$ cat config.mk
export PLATFORM = ihp-sg13g2
export DESIGN_NAME = sram_controller_flat
export DESIGN_NICKNAME = d
export VERILOG_FILES = /design/src/rtl/sram_ctrl_pkg.sv /design/src/rtl/sram_ctrl_if.sv /design/src/rtl/sram_ctrl_timer.sv /design/src/rtl/sram_controller.sv /design/src/flat_wrapper.sv
export SDC_FILE = /design/constraint.sdc
export NUM_CORES = 1
export LEC_CHECK = 0
export BUFFER_PORTS_ARGS = -buffer_cell sg13g2_buf_1
export CORE_AREA = 18 18 95 98
export CTS_CLUSTER_SIZE = 6
export DETAILED_ROUTE_END_ITERATION = 10
export DIE_AREA = 0 0 113 116
export PLACE_DENSITY = 0.77
export RECOVER_POWER = 50
export SLEW_MARGIN = 20
export SYNTH_ARGS = -nofsm -noshare
export SYNTH_HDL_FRONTEND = slang
export SYNTH_SLANG_ARGS = --single-unit
export TNS_END_PERCENT = 10
$ cat constraint.sdc
create_clock -name clk -period 1.1 [get_ports clk]
set_input_delay 0.055 -clock clk [delete_from_list [all_inputs] [get_ports clk]]
set_output_delay 0.055 -clock clk [all_outputs]
set_load 0.01 [all_outputs]
$ cat src/rtl/sram_ctrl_pkg.sv
// Shared types and defaults for the asynchronous SRAM controller.
package sram_ctrl_pkg;

  localparam int unsigned DEF_DATA_WIDTH   = 8;
  localparam int unsigned DEF_ADDR_WIDTH   = 11;
  localparam int unsigned DEF_RAM_DEPTH    = 2048;
  localparam int unsigned DEF_SETUP_CYCLES = 1;
  localparam int unsigned DEF_PULSE_CYCLES = 2;
  localparam int unsigned DEF_HOLD_CYCLES  = 1;
  localparam int unsigned DEF_READ_CYCLES  = 2;

  typedef enum logic [2:0] {
    IDLE      = 3'd0,
    WR_SETUP  = 3'd1,
    WR_PULSE  = 3'd2,
    WR_HOLD   = 3'd3,
    RD_ACCESS = 3'd4,
    CLEAR     = 3'd5
  } state_e;

  // Largest of the four timing parameters.
  function automatic int unsigned max_cycles(input int unsigned a, input int unsigned b,
                                             input int unsigned c, input int unsigned d);
    int unsigned m;
    m = a;
    if (b > m) m = b;
    if (c > m) m = c;
    if (d > m) m = d;
    return m;
  endfunction

  // Counter width able to hold max_cyc-1 down to 0 with a little headroom.
  function automatic int unsigned timer_width(input int unsigned max_cyc);
    return (max_cyc < 1) ? 1 : $clog2(max_cyc + 1);
  endfunction

endpackage

$ cat src/rtl/sram_ctrl_if.sv
// Request/response port between the CPU side and the SRAM controller.
interface sram_ctrl_if
  import sram_ctrl_pkg::*;
#(
  parameter int unsigned DATA_WIDTH = DEF_DATA_WIDTH,
  parameter int unsigned ADDR_WIDTH = DEF_ADDR_WIDTH
) ();

  logic                  req_valid;
  logic                  req_ready;
  logic                  req_write;
  logic [ADDR_WIDTH-1:0] req_addr;
  logic [DATA_WIDTH-1:0] req_wdata;
  logic                  rsp_valid;
  logic [DATA_WIDTH-1:0] rsp_rdata;

  modport master (
    output req_valid, req_write, req_addr, req_wdata,
    input  req_ready, rsp_valid, rsp_rdata
  );

  modport slave (
    input  req_valid, req_write, req_addr, req_wdata,
    output req_ready, rsp_valid, rsp_rdata
  );

endinterface

$ cat src/rtl/sram_ctrl_timer.sv
// Loadable down-counter shared by every timed state of the SRAM controller.
module sram_ctrl_timer #(
  parameter int unsigned WIDTH = 2
) (
  input  logic             clk,
  input  logic             rst_n,
  input  logic             load,
  input  logic [WIDTH-1:0] load_value,
  output logic             zero_c
);

  logic [WIDTH-1:0] count_q;

  // Load on state entry, otherwise count down and stop at zero.
  always_ff @(posedge clk or negedge rst_n) begin
    if (!rst_n) begin
      count_q <= '0;
    end else if (load) begin
      count_q <= load_value;
    end else if (count_q != '0) begin
      count_q <= count_q - WIDTH'(1);
    end
  end

  assign zero_c = (count_q == '0);

endmodule

$ cat src/rtl/sram_controller.sv
// Clocked valid/ready front end driving an asynchronous SRAM (WE#/OE# strobes).
// Optional power-on clear of the whole array: define SRAM_CTRL_CLEAR_EN.
module sram_controller
  import sram_ctrl_pkg::*;
#(
  parameter int unsigned DATA_WIDTH   = DEF_DATA_WIDTH,
  parameter int unsigned ADDR_WIDTH   = DEF_ADDR_WIDTH,
  parameter int unsigned RAM_DEPTH    = DEF_RAM_DEPTH,
  parameter int unsigned SETUP_CYCLES = DEF_SETUP_CYCLES,
  parameter int unsigned PULSE_CYCLES = DEF_PULSE_CYCLES,
  parameter int unsigned HOLD_CYCLES  = DEF_HOLD_CYCLES,
  parameter int unsigned READ_CYCLES  = DEF_READ_CYCLES
) (
  input  logic                  clk,
  input  logic                  rst_n,
  sram_ctrl_if.slave            bus,
  output logic [ADDR_WIDTH-1:0] sram_address,
  output logic [DATA_WIDTH-1:0] sram_data_out,
  output logic                  sram_data_drive,
  input  logic [DATA_WIDTH-1:0] sram_data_in,
  output logic                  sram_write_enable,
  output logic                  sram_output_enable
);

  localparam int unsigned TMR_W =
    timer_width(max_cycles(SETUP_CYCLES, PULSE_CYCLES, HOLD_CYCLES, READ_CYCLES));

  localparam logic [TMR_W-1:0] SETUP_LOAD = TMR_W'(SETUP_CYCLES - 1);
  localparam logic [TMR_W-1:0] PULSE_LOAD = TMR_W'(PULSE_CYCLES - 1);
  localparam logic [TMR_W-1:0] HOLD_LOAD  = TMR_W'(HOLD_CYCLES - 1);
  localparam logic [TMR_W-1:0] READ_LOAD  = TMR_W'(READ_CYCLES - 1);

`ifdef SRAM_CTRL_CLEAR_EN
  localparam state_e RESET_STATE = CLEAR;
  localparam logic   RESET_READY = 1'b0;
  localparam logic [ADDR_WIDTH-1:0] LAST_ADDR = ADDR_WIDTH'(RAM_DEPTH - 1);
`else
  localparam state_e RESET_STATE = IDLE;
  localparam logic   RESET_READY = 1'b1;
`endif

  // Reject parameter sets the strobe sequencing cannot honour.
  if (SETUP_CYCLES < 1 || PULSE_CYCLES < 1 || HOLD_CYCLES < 1 || READ_CYCLES < 1 ||
      RAM_DEPTH < 1 || RAM_DEPTH > (32'd1 << ADDR_WIDTH)) begin : g_param_check
    $error("sram_controller: timing parameters must be >= 1 and RAM_DEPTH must fit ADDR_WIDTH");
  end

  state_e                state_q, state_d;
  logic                  we_n_q, we_n_d;
  logic                  oe_n_q, oe_n_d;
  logic                  drive_q, drive_d;
  logic [ADDR_WIDTH-1:0] addr_q, addr_d;
  logic [DATA_WIDTH-1:0] wdata_q, wdata_d;
  logic                  rsp_valid_q, rsp_valid_d;
  logic [DATA_WIDTH-1:0] rsp_rdata_q, rsp_rdata_d;
  logic                  req_ready_q, req_ready_d;
  logic                  tmr_load;
  logic [TMR_W-1:0]      tmr_value;
  logic                  tmr_zero;

`ifdef SRAM_CTRL_CLEAR_EN
  logic [ADDR_WIDTH-1:0] clr_addr_q, clr_addr_d;
  logic                  clearing_q, clearing_d;
`endif

  sram_ctrl_timer #(
    .WIDTH(TMR_W)
  ) u_timer (
    .clk       (clk),
    .rst_n     (rst_n),
    .load      (tmr_load),
    .load_value(tmr_value),
    .zero_c    (tmr_zero)
  );

  // State and bus registers; reset parks both strobes high and releases the data bus.
  always_ff @(posedge clk or negedge rst_n) begin
    if (!rst_n) begin
      state_q     <= RESET_STATE;
      we_n_q      <= 1'b1;
      oe_n_q      <= 1'b1;
      drive_q     <= 1'b0;
      addr_q      <= '0;
      wdata_q     <= '0;
      rsp_valid_q <= 1'b0;
      rsp_rdata_q <= '0;
      req_ready_q <= RESET_READY;
    end else begin
      state_q     <= state_d;
      we_n_q      <= we_n_d;
      oe_n_q      <= oe_n_d;
      drive_q     <= drive_d;
      addr_q      <= addr_d;
      wdata_q     <= wdata_d;
      rsp_valid_q <= rsp_valid_d;
      rsp_rdata_q <= rsp_rdata_d;
      req_ready_q <= req_ready_d;
    end
  end

`ifdef SRAM_CTRL_CLEAR_EN
  // Clear sequencer: restarts from address 0 on every reset.
  always_ff @(posedge clk or negedge rst_n) begin
    if (!rst_n) begin
      clr_addr_q <= '0;
      clearing_q <= 1'b1;
    end else begin
      clr_addr_q <= clr_addr_d;
      clearing_q <= clearing_d;
    end
  end
`endif

  // Next state, next bus values and timer loads.
  always_comb begin
    state_d     = state_q;
    we_n_d      = 1'b1;
    oe_n_d      = 1'b1;
    drive_d     = drive_q;
    addr_d      = addr_q;
    wdata_d     = wdata_q;
    rsp_valid_d = 1'b0;
    rsp_rdata_d = rsp_rdata_q;
    tmr_load    = 1'b0;
    tmr_value   = '0;
`ifdef SRAM_CTRL_CLEAR_EN
    clr_addr_d  = clr_addr_q;
    clearing_d  = clearing_q;
`endif

    case (state_q)
      IDLE: begin
        if (bus.req_valid && req_ready_q) begin
          addr_d   = ADDR_WIDTH'(bus.req_addr);
          tmr_load = 1'b1;
          if (bus.req_write) begin
            wdata_d   = DATA_WIDTH'(bus.req_wdata);
            drive_d   = 1'b1;
            state_d   = WR_SETUP;
            tmr_value = SETUP_LOAD;
          end else begin
            drive_d   = 1'b0;
            oe_n_d    = 1'b0;
            state_d   = RD_ACCESS;
            tmr_value = READ_LOAD;
          end
        end
      end

      WR_SETUP: begin
        if (tmr_zero) begin
          we_n_d    = 1'b0;
          state_d   = WR_PULSE;
          tmr_load  = 1'b1;
          tmr_value = PULSE_LOAD;
        end
      end

      WR_PULSE: begin
        // The SRAM commits on the WE# rising edge that enters WR_HOLD.
        we_n_d = 1'b0;
        if (tmr_zero) begin
          we_n_d    = 1'b1;
          state_d   = WR_HOLD;
          tmr_load  = 1'b1;
          tmr_value = HOLD_LOAD;
        end
      end

      WR_HOLD: begin
        if (tmr_zero) begin
          state_d = IDLE;
          drive_d = 1'b0;
`ifdef SRAM_CTRL_CLEAR_EN
          if (clearing_q) begin
            if (clr_addr_q == LAST_ADDR) begin
              clearing_d = 1'b0;
            end else begin
              clr_addr_d = clr_addr_q + ADDR_WIDTH'(1);
              addr_d     = clr_addr_q + ADDR_WIDTH'(1);
              wdata_d    = '0;
              drive_d    = 1'b1;
              state_d    = WR_SETUP;
              tmr_load   = 1'b1;
              tmr_value  = SETUP_LOAD;
            end
          end
`endif
        end
      end

      RD_ACCESS: begin
        oe_n_d = 1'b0;
        if (tmr_zero) begin
          oe_n_d      = 1'b1;
          rsp_valid_d = 1'b1;
          rsp_rdata_d = sram_data_in;
          state_d     = IDLE;
        end
      end

`ifdef SRAM_CTRL_CLEAR_EN
      CLEAR: begin
        addr_d    = clr_addr_q;
        wdata_d   = '0;
        drive_d   = 1'b1;
        state_d   = WR_SETUP;
        tmr_load  = 1'b1;
        tmr_value = SETUP_LOAD;
      end
`endif

      default: begin
        state_d = IDLE;
        drive_d = 1'b0;
      end
    endcase

    req_ready_d = (state_d == IDLE);
  end

  assign sram_address       = addr_q;
  assign sram_data_out      = wdata_q;
  assign sram_data_drive    = drive_q;
  assign sram_write_enable  = we_n_q;
  assign sram_output_enable = oe_n_q;
  assign bus.req_ready      = req_ready_q;
  assign bus.rsp_valid      = rsp_valid_q;
  assign bus.rsp_rdata      = rsp_rdata_q;

endmodule

$ cat src/flat_wrapper.sv
// flat-port wrapper written by rule: the top's interface ports become plain ports
module sram_controller_flat import sram_ctrl_pkg::*;
#(
  parameter int unsigned DATA_WIDTH   = DEF_DATA_WIDTH,
  parameter int unsigned ADDR_WIDTH   = DEF_ADDR_WIDTH,
  parameter int unsigned RAM_DEPTH    = DEF_RAM_DEPTH,
  parameter int unsigned SETUP_CYCLES = DEF_SETUP_CYCLES,
  parameter int unsigned PULSE_CYCLES = DEF_PULSE_CYCLES,
  parameter int unsigned HOLD_CYCLES  = DEF_HOLD_CYCLES,
  parameter int unsigned READ_CYCLES  = DEF_READ_CYCLES
)
  (clk, rst_n, sram_address, sram_data_out, sram_data_drive, sram_data_in, sram_write_enable, sram_output_enable, bus_req_valid, bus_req_write, bus_req_addr, bus_req_wdata, bus_req_ready, bus_rsp_valid, bus_rsp_rdata);
  sram_ctrl_if #(.DATA_WIDTH(DATA_WIDTH), .ADDR_WIDTH(ADDR_WIDTH)) bus_i ();
  input  logic clk;
  input  logic rst_n;
  output logic [ADDR_WIDTH-1:0] sram_address;
  output logic [DATA_WIDTH-1:0] sram_data_out;
  output logic sram_data_drive;
  input  logic [DATA_WIDTH-1:0] sram_data_in;
  output logic sram_write_enable;
  output logic sram_output_enable;
  input wire logic [$bits(bus_i.req_valid)-1:0] bus_req_valid;
  input wire logic [$bits(bus_i.req_write)-1:0] bus_req_write;
  input wire logic [$bits(bus_i.req_addr)-1:0] bus_req_addr;
  input wire logic [$bits(bus_i.req_wdata)-1:0] bus_req_wdata;
  output wire logic [$bits(bus_i.req_ready)-1:0] bus_req_ready;
  output wire logic [$bits(bus_i.rsp_valid)-1:0] bus_rsp_valid;
  output wire logic [$bits(bus_i.rsp_rdata)-1:0] bus_rsp_rdata;
  assign bus_i.req_valid = bus_req_valid;
  assign bus_i.req_write = bus_req_write;
  assign bus_i.req_addr = bus_req_addr;
  assign bus_i.req_wdata = bus_req_wdata;
  assign bus_req_ready = bus_i.req_ready;
  assign bus_rsp_valid = bus_i.rsp_valid;
  assign bus_rsp_rdata = bus_i.rsp_rdata;
  sram_controller #(.DATA_WIDTH(DATA_WIDTH), .ADDR_WIDTH(ADDR_WIDTH), .RAM_DEPTH(RAM_DEPTH), .SETUP_CYCLES(SETUP_CYCLES), .PULSE_CYCLES(PULSE_CYCLES), .HOLD_CYCLES(HOLD_CYCLES), .READ_CYCLES(READ_CYCLES)) u_core (.clk(clk), .rst_n(rst_n), .bus(bus_i), .sram_address(sram_address), .sram_data_out(sram_data_out), .sram_data_drive(sram_data_drive), .sram_data_in(sram_data_in), .sram_write_enable(sram_write_enable), .sram_output_enable(sram_output_enable));
endmodule
==> results of run 1 <==
worst register-to-register path, stage by stage (launching register included):
cell,delay [ns]
dfrbpq_1,0.19
nor2_2,0.10
nand4_1,0.19
buf_1,0.22
mux2_1,0.17
sequential cells by signal, indices dropped and copies added, names as in the netlist:
name / cells
u_core.sram_address: 11
u_core.bus.rsp_rdata: 8
u_core.sram_data_out: 8
u_core.state_q: 3
u_core.u_timer.count_q: 2
u_core.bus.req_ready: 1
u_core.bus.rsp_valid: 1
u_core.sram_data_drive: 1
u_core.sram_output_enable: 1
u_core.sram_write_enable: 1
metal layers:
metal / GRT usage, % / vias up
Metal5: 0 / -
Metal4: 0.106 / 0
Metal3: 8.54 / 6
Metal2: 12.8 / 415
Metal1: - / 551
Yosys cell counts, drive strengths merged:
master	n	area share [%]
nand4	1	0.39
nand3b	1	0.46
inv	4	0.79
and2	2	0.65
nand3	5	1.6
nor2b	3	0.98
nor2	4	1.4
a21oi	3	0.98
nand2	5	1.3
xor2	1	0.52
o21ai	4	1.3
dfrbpq	37	65
or3	1	0.52
mux2	27	18
or2	2	0.72
buf	5	4.6
and3	1	0.46
logic make-up after synthesis:
group                  after synthesis  synth area share, %
XOR/XNOR                             1                0.524
AO/OA/AOI/OAI                        7                 2.29
buffers and inverters                9                 5.43
flip-flops                          37                 65.4
multiplexers                        27                 17.8
AND/OR/NAND/NOR                     25                 8.57
how the worst min path moves through the flow:
stage / slack [ns] / depth (start not counted) / end
floorplan: 0.15 / 0 / u_core.bus.req_ready
global placement: 0.24 / 2 / u_core.sram_address[9]
detailed placement: 0.25 / 2 / u_core.sram_data_out[7]
CTS: 0.02 / 2 / u_core.sram_address[1]
global route: 0.003 / 2 / u_core.sram_address[1]
finish: 0.02 / 2 / u_core.sram_address[1]
power by group through the flow:
stage          sequential [W]  combinational [W]  clock, W
5_1_grt               0.00290            0.00132  0.000662
2_1_floorplan         0.00297           0.000673         0
3_3_place_gp          0.00285            0.00119         0
3_5_place_dp          0.00286            0.00123         0
6_report              0.00284            0.00119  0.000589
4_1_cts               0.00285            0.00122  0.000602
stage by stage:
stage,cells,hold slack [ns]
finish,187,0.0240
global route,187,0.00335
CTS,187,0.0195
detailed placement,175,0.249
global placement,175,0.244
floorplan,106,0.152
cell type report:
cell class	instances	share of cell area, %
inverter	4	0.653
sequential	37	54.3
timing repair buffer	74	16.4
multi-input combinational	60	24.3
clock inverter	3	0.489
clock buffer	9	3.92
==> impl_metrics.py, run 1 <==
metrics = {
    "run_status": {
        "outcome": "complete, no violations",
    },
    "place": {
        "placed_area_mm2": 0.00319,
        "dp_slack_ns": 0.121,
        "dp_hpwl_um": 3890,
        "routabilityCongestion": 0.543,
        "port_buffers": 62,
    },
    "routing": {
        "metal3WireLength_um": 2190,
        "wl_um": 4640,
        "drt_pre_antenna_iters": 4,
        "drtIter0Drc": 46,
        "wl_per_cell_um": 24.8,
        "dr_total_vias": 972,
        "top_signal_layer_used": "Metal4",
        "antenna_left": 0,
        "vias_per_cell": 5.20,
        "drcViolationCount": 0,
        "wl_metal4_um": 44,
        "metal2Wirelength_um": 2400,
    },
    "power_and_ir_drop": {
        "p_int_w": 0.00360,
        "combPwrFrac_pct": 25.7,
        "vdd_drop_max_uv": 7110,
        "finalPower_w": 0.00461,
        "leakagePower_nw": 169,
        "p_seq_share_pct": 61.5,
        "p_per_area_mw_per_mm2": 1380,
        "clockPowerShare_pct": 12.8,
        "switching_power_w": 0.00102,
        "swShare_pct": 22.0,
    },
    "critical_path": {
        "cp-start-kind": "flop",
        "path_cells": "nor2_2 > nand4_1 > buf_1 > mux2_1",
        "reg2reg_slack_ns": 0.12,
        "r2r_cells": 4,
        "critPathLaunch": "u_core.state_q[0]",
        "cp.required_ns": 1.20,
        "crit_family": "simple AND/OR/NAND/NOR gates",
        "critPathBufInv": 1,
        "cp.arrival_ns": 1.08,
        "cp_num_cells": 4,
        "r2r-end": "u_core.sram_data_out[0]",
        "cp_slowest_cell": "buf_1",
        "path_max_fanout": 8,
        "worstSetupPathType": "flop to flop",
        "r2r_start": "u_core.state_q[0]",
        "end_kind": "flop",
        "cp-endpoint": "u_core.sram_data_out[0]",
        "slowest_delay_ns": 0.22,
    },
    "global_routing": {
        "grt-ovfl-total": 0,
        "grt_pass1_wl_um": 7280,
        "antenna_found_initial": 0,
        "grt_pass1_vias": 1098,
        "grt_max_degree": 9,
        "grt_use_total_pct": 5.25,
    },
    "timing": {
        "layout_min_cycle_time_ns": 0.981,
        "skew_ns": 0.00301,
        "fin_ws_ns": 0.119,
        "tightestPinTransition_ns": 0.248,
        "fmax_ghz": 1.02,
        "slew_headroom_pct": 90.1,
        "slew_violations": 0,
        "rsz0062_at_grt": "no",
        "fin_tns_setup_ns": 0,
        "fanout_violations": 0,
        "finalCritPeriodShare_pct": 89.2,
        "hold_viol": 0,
        "finalSetupViolations": 0,
    },
    "yosys": {
        "synthCells": 106,
        "ys_ff_latch": 37,
        "synthDistinctLibCells": 22,
        "yosysSeqAreaShare_pct": 65.4,
        "netlist_area_mm2": 0.00277,
        "synthesis.nets": 137,
        "yosysWarnings": 1,
        "synth_area_per_cell_um2": 26.2,
    },
    "clock_tree": {
        "ctsHoldBuffers": 0,
        "clock-sinks": 37,
        "cts-root-buf": "buf_4",
        "cts.clk_slew.worst_paths_ns": 0.04,
        "clkLatencyLatePin_ns": 0.22,
        "cts_tree": "done",
        "htreeDepth": 3,
        "ctsLongestPathBuffers": 2,
        "post-cts-setup-buffer-count": 0,
        "post_cts_resized": 0,
        "numCtsBuffers": 9,
    },
    "final_layout": {
        "num-fill-cells": 312,
        "final_area_mm2": 0.00334,
        "multi_input_area_um2": 809,
        "drive_gt1_share_pct": 9.63,
        "fin_nets": 217,
        "layout_common_cells": "buf_1 (72), dfrbpq_1 (37), mux2_1 (25), buf_4 (10), inv_1 (7)",
        "regArea_mm2": 0.00181,
        "diodes": 0,
        "final_common_cell": "buf_1",
        "finish.utilization_pct": 57.8,
        "area_growth_pct": 20.4,
    },
    "worst_hold_path": {
        "hp-class": "primary input to flop",
        "worstHoldStart": "bus_req_addr[1]",
    },
    "die": {
        "initial_core_util_pct": 48.1,
        "taps": 0,
        "rows": 20,
        "die_area_mm2": 0.0131,
        "die_h_um": 116,
        "die_width_um": 113,
        "core_mm2": 0.00577,
        "pin_count": 63,
    },
    "run": {
        "max_cap_viol_count": 0,
    },
}
Note: power is estimated with default switching activity, not from simulation.
==> run 2, diff against run 1 <==
--- a/config.mk
+++ b/config.mk
@@ -6,11 +6,11 @@
 export NUM_CORES = 1
 export LEC_CHECK = 0
 export BUFFER_PORTS_ARGS = -buffer_cell sg13g2_buf_1
-export CORE_AREA = 18 18 95 98
+export CORE_AREA = 18 18 92 95
 export CTS_CLUSTER_SIZE = 6
 export DETAILED_ROUTE_END_ITERATION = 10
-export DIE_AREA = 0 0 113 116
-export PLACE_DENSITY = 0.77
+export DIE_AREA = 0 0 110 113
+export PLACE_DENSITY = 0.83
 export RECOVER_POWER = 50
 export SLEW_MARGIN = 20
 export SYNTH_ARGS = -nofsm -noshare
==> constraint.sdc (replaced) <==
create_clock -name clk -period 1.2 [get_ports clk]
set_input_delay 0.06 -clock clk [delete_from_list [all_inputs] [get_ports clk]]
set_output_delay 0.06 -clock clk [all_outputs]
set_load 0.01 [all_outputs]
==> run 2 against run 1 <==
Global-route usage is 0.54 points higher. Sequential cell count stayed put. Largest cell class unchanged. Clock power is 7.8% lower. Register-to-register slack worse by 0.02 ns. Wire length is 3.4% higher. Via count is 5.3% higher. Critical path depth stayed put. Maximum frequency is 11% lower. Combinational power is 10% lower. Total power is 8.1% lower. Clock skew is 0.00063 ns lower.
==> impl_metrics.py, run 2 (synthesis gave the netlist of run 1 again) <==
metrics = {
    "critical_path": {
        "end_kind": "flop",
        "cp.arrival_ns": 1.20,
        "r2r_cells": 4,
        "cp_slowest_cell": "dfrbpq_1",
        "path_cells": "nor2_2 > nand4_1 > buf_1 > mux2_1",
        "critPathBufInv": 1,
        "worstSetupPathType": "flop to flop",
        "crit_family": "simple AND/OR/NAND/NOR gates",
        "slowest_delay_ns": 0.23,
        "cp-start-kind": "flop",
        "path_max_fanout": 8,
        "cp_num_cells": 4,
        "cp.required_ns": 1.29,
    },
    "global_routing": {
        "grt_max_degree": 9,
        "antenna_found_initial": 0,
        "grt-ovfl-total": 0,
        "grt_pass1_wl_um": 7600,
        "grt_use_total_pct": 5.79,
        "grt_pass1_vias": 1153,
    },
    "timing": {
        "tightestPinTransition_ns": 0.295,
        "slew_headroom_pct": 88.2,
        "layout_min_cycle_time_ns": 1.11,
        "rsz0062_at_grt": "no",
        "finalCritPeriodShare_pct": 92.1,
        "whs_ns": 0.0313,
        "fin_tns_setup_ns": 0,
        "hold_viol": 0,
        "fmax_ghz": 0.904,
        "finalSetupViolations": 0,
        "fanout_violations": 0,
        "skew_ns": 0.00238,
        "slew_violations": 0,
    },
    "clock_tree": {
        "cts-root-buf": "buf_4",
        "clock-sinks": 37,
        "ctsHoldBuffers": 0,
        "post_cts_resized": 0,
        "cts_tree": "done",
        "numCtsBuffers": 9,
        "ctsLongestPathBuffers": 2,
        "cts.clk_slew.worst_paths_ns": 0.04,
        "clkLatencyLatePin_ns": 0.21,
        "post-cts-setup-buffer-count": 0,
        "htreeDepth": 3,
    },
    "die": {
        "rows": 20,
        "die_h_um": 113,
        "core_mm2": 0.00555,
        "taps": 0,
        "die_width_um": 110,
        "die_area_mm2": 0.0124,
        "pin_count": 63,
        "initial_core_util_pct": 49.9,
    },
    "power_and_ir_drop": {
        "p_per_area_mw_per_mm2": 1270,
        "vdd_drop_max_uv": 6810,
        "leakagePower_nw": 157,
    },
    "final_layout": {
        "fin_nets": 215,
        "diodes": 0,
        "drive_gt1_share_pct": 9.73,
        "layout_common_cells": "buf_1 (70), dfrbpq_1 (37), mux2_1 (25), buf_4 (9), inv_1 (7)",
        "largest_reg_flops": 11,
        "final_common_cell": "buf_1",
        "area_growth_pct": 20.2,
    },
    "routing": {
        "drtIter0Drc": 49,
        "metal3WireLength_um": 2080,
        "dr_total_vias": 1024,
        "wl_metal4_um": 158,
        "drcViolationCount": 0,
        "vias_per_cell": 5.54,
        "metal2Wirelength_um": 2560,
        "wl_per_cell_um": 26.0,
        "wl_um": 4800,
        "antenna_left": 0,
        "drt_pre_antenna_iters": 5,
    },
    "place": {
        "dp_hpwl_um": 3820,
        "routabilityCongestion": 0.555,
        "port_buffers": 62,
    },
    "worst_hold_path": {
        "holdPathStages": 2,
        "hp-class": "primary input to flop",
    },
    "run": {
        "max_cap_viol_count": 0,
    },
    "run_status": {
        "outcome": "complete, no violations",
    },
}
==> run 2: cell count changes in the layout (fill, tap and decap cells not counted) <==
cell   delta
buf_1     -2
buf_4     -1
buf_8     +1
==> run 2: metal layers <==
metal   share of wire (%)  up-vias  global-route usage, %
Metal1                  -      550                      -
Metal2                 53      451                   15.3
Metal3                 43       23                   8.72
Metal4                3.3        0                  0.203
Metal5                  0        -                      0
==> run 2: metrics by stage <==
step	total power [W]	cells	utilization, %	worst slack, ns	instance area, um2
after global placement	0.00368	173	57.5	0.193	3190
final	0.00424	185	60.0	0.0942	3330
after global routing	0.00447	185	60.0	0.0253	3330
after detailed placement	0.00373	173	57.5	0.129	3190
after CTS	0.00429	185	60.1	0.107	3340
after floorplan	0.00334	106	-	0.360	2770
==> run 2: cell type report <==
cell class	instances	area [um2]
inverters	4	21.8
clock inverters	3	16.3
multi-input cells	60	809
flip-flops and latches	37	1810
repair buffers	72	541
clock buffers	9	131
fillers	296	2220
==> run 2: final timing paths <==
path / start / endpoint / slack [ns]
setup reg to reg: u_core.state_q[0] / u_core.sram_data_out[1] / 0.09
setup / recovery: u_core.state_q[0] / u_core.sram_data_out[1] / 0.09
hold reg to reg: u_core.sram_address[8] / u_core.sram_address[8] / 0.32
min in group asynchronous: rst_n / u_core.sram_address[3] / 0.13
max in group asynchronous: rst_n / u_core.sram_output_enable / 0.55
hold / removal: bus_req_addr[8] / u_core.sram_address[8] / 0.03
==> run 2: report_power, final <==
part | internal [W] | switching (W)
logic | 0.000580 | 0.000489
registers | 0.00244 | 0.000194
clock network | 0.000282 | 0.000261
total | 0.00330 | 0.000944
==> run 3, diff against run 2 <==
--- a/config.mk
+++ b/config.mk
@@ -6,11 +6,12 @@
 export NUM_CORES = 1
 export LEC_CHECK = 0
 export BUFFER_PORTS_ARGS = -buffer_cell sg13g2_buf_1
-export CORE_AREA = 18 18 92 95
+export CORE_AREA = 18 18 91 94
+export CTS_BUF_LIST = sg13g2_buf_4 sg13g2_buf_8
 export CTS_CLUSTER_SIZE = 6
 export DETAILED_ROUTE_END_ITERATION = 10
-export DIE_AREA = 0 0 110 113
-export PLACE_DENSITY = 0.83
+export DIE_AREA = 0 0 109 112
+export PLACE_DENSITY = 0.85
 export RECOVER_POWER = 50
 export SLEW_MARGIN = 20
 export SYNTH_ARGS = -nofsm -noshare
==> run 3 against run 2 <==
Worst hold slack got worse by 0.0018 ns. First-iteration DRC count rose by 110%. Worst setup slack improved by 0.036 ns. Utilization rose by 3.9 points. Maximum frequency rose by 3.4%. Critical endpoint is now u_core.sram_address[5]. Largest cell class unchanged. Highest routed layer unchanged.
==> impl_metrics.py, run 3 (synthesis gave the netlist of run 1 again) <==
metrics = {
    "run_status": {
        "outcome": "complete, no violations",
    },
    "global_routing": {
        "grt_use_total_pct": 6.09,
        "antenna_found_initial": 0,
        "grt_pass1_wl_um": 7820,
        "grt-ovfl-total": 0,
        "grt_max_degree": 9,
        "grt_pass1_vias": 1147,
    },
    "critical_path": {
        "critPathLaunch": "u_core.state_q[0]",
        "r2r-end": "u_core.sram_address[5]",
        "cp-start-kind": "flop",
        "cp.arrival_ns": 1.17,
        "end_kind": "flop",
        "reg2reg_slack_ns": 0.13,
        "worstSetupPathType": "flop to flop",
        "path_max_fanout": 7,
        "r2r_start": "u_core.state_q[0]",
        "r2r_cells": 4,
        "cp.required_ns": 1.30,
    },
    "clock_tree": {
        "clkLatencyLatePin_ns": 0.22,
        "htreeDepth": 3,
        "numCtsBuffers": 9,
        "post-cts-setup-buffer-count": 0,
        "ctsLongestPathBuffers": 2,
        "ctsHoldBuffers": 0,
        "cts-root-buf": "buf_4",
        "cts_tree": "done",
        "cts.clk_slew.worst_paths_ns": 0.04,
        "post_cts_resized": 0,
        "clock-sinks": 37,
    },
    "place": {
        "port_buffers": 62,
        "dp_hpwl_um": 4090,
        "routabilityCongestion": 0.549,
        "dp_slack_ns": 0.121,
    },
    "power_and_ir_drop": {
        "p_per_area_mw_per_mm2": 1270,
        "vdd_drop_max_uv": 9720,
        "leakagePower_nw": 139,
    },
    "worst_hold_path": {
        "hp-class": "primary input to flop",
        "worstHoldStart": "bus_req_addr[10]",
        "holdPathStages": 2,
        "min_to": "u_core.sram_address[10]",
    },
    "run": {
        "max_cap_viol_count": 0,
    },
    "routing": {
        "wl_metal4_um": 58,
        "wl_um": 4900,
        "metal3WireLength_um": 2300,
        "drcViolationCount": 0,
        "wl_per_cell_um": 26.2,
        "vias_per_cell": 5.44,
        "drt_pre_antenna_iters": 4,
        "antenna_left": 0,
        "dr_total_vias": 1018,
        "drtIter0Drc": 102,
        "metal2Wirelength_um": 2530,
    },
    "die": {
        "pin_count": 63,
        "die_width_um": 109,
        "initial_core_util_pct": 53.3,
        "core_mm2": 0.00521,
        "rows": 19,
        "taps": 0,
        "die_area_mm2": 0.0122,
        "die_h_um": 112,
    },
    "final_layout": {
        "fin_nets": 217,
        "area_growth_pct": 20.0,
        "num-fill-cells": 250,
        "multi_input_area_um2": 809,
        "diodes": 0,
        "drive_gt1_share_pct": 8.56,
        "final_common_cell": "buf_1",
        "regArea_mm2": 0.00181,
        "layout_common_cells": "buf_1 (74), dfrbpq_1 (37), mux2_1 (25), buf_4 (9), inv_1 (7)",
        "largest_reg_flops": 11,
    },
    "timing": {
        "skew_ns": 0.00259,
        "slew_headroom_pct": 91.2,
        "rsz0062_at_grt": "no",
        "fanout_violations": 0,
        "layout_min_cycle_time_ns": 1.07,
        "slew_violations": 0,
        "hold_viol": 0,
        "fmax_ghz": 0.935,
        "fin_ws_ns": 0.131,
        "finalCritPeriodShare_pct": 89.1,
        "tightestPinTransition_ns": 0.221,
        "fin_tns_setup_ns": 0,
        "finalSetupViolations": 0,
    },
}
==> run 3: area by class of cell <==
class                   count  share of cell area (%)
flip-flops and latches     37                    54.5
multi-input cells          60                    24.3
repair buffers             74                    16.1
clock buffers               9                    3.93
inverters                   4                   0.654
clock inverters             3                   0.491
==> run 3: worst max-delay path by stage <==
stage / slack (ns) / endpoint / cells after the start
6_report: 0.13 / u_core.sram_address[5] / 4
5_1_grt: 0.02 / u_core.sram_data_out[6] / 4
3_5_place_dp: 0.12 / u_core.sram_address[6] / 4
3_3_place_gp: 0.19 / u_core.sram_address[6] / 4
4_1_cts: 0.11 / u_core.sram_address[5] / 4
2_1_floorplan: 0.36 / u_core.sram_address[0] / 6
==> run 3: where the power goes <==
| group | switching [W] | internal, W |
|---|---|---|
| clock | 0.000259 | 0.000282 |
| combinational | 0.000491 | 0.000563 |
| sequential | 0.000194 | 0.00244 |
| total | 0.000945 | 0.00328 |
==> run 3: through the flow <==
step	cells	hold slack, ns	total power (W)	utilization, %	instance area (um2)
detailed placement	175	0.251	0.00373	61.1	3180
global route	187	0.00819	0.00447	63.9	3330
global placement	175	0.250	0.00368	61.1	3180
finish	187	0.0294	0.00423	63.9	3330
CTS	187	0.0163	0.00429	63.9	3330
floorplan	106	0.157	0.00334	-	2770
==> run 3: critical path: stages (launching register included) <==
cell      delay (ns)
dfrbpq_1        0.24
nor2_2          0.12
nand3_1         0.23
buf_1           0.20
mux2_2          0.17
==> run 3: layer usage <==
metal	share of wire (%)	track usage [%]
Metal5	0	0
Metal4	1.2	0
Metal3	47	9.57
Metal2	52	15.7
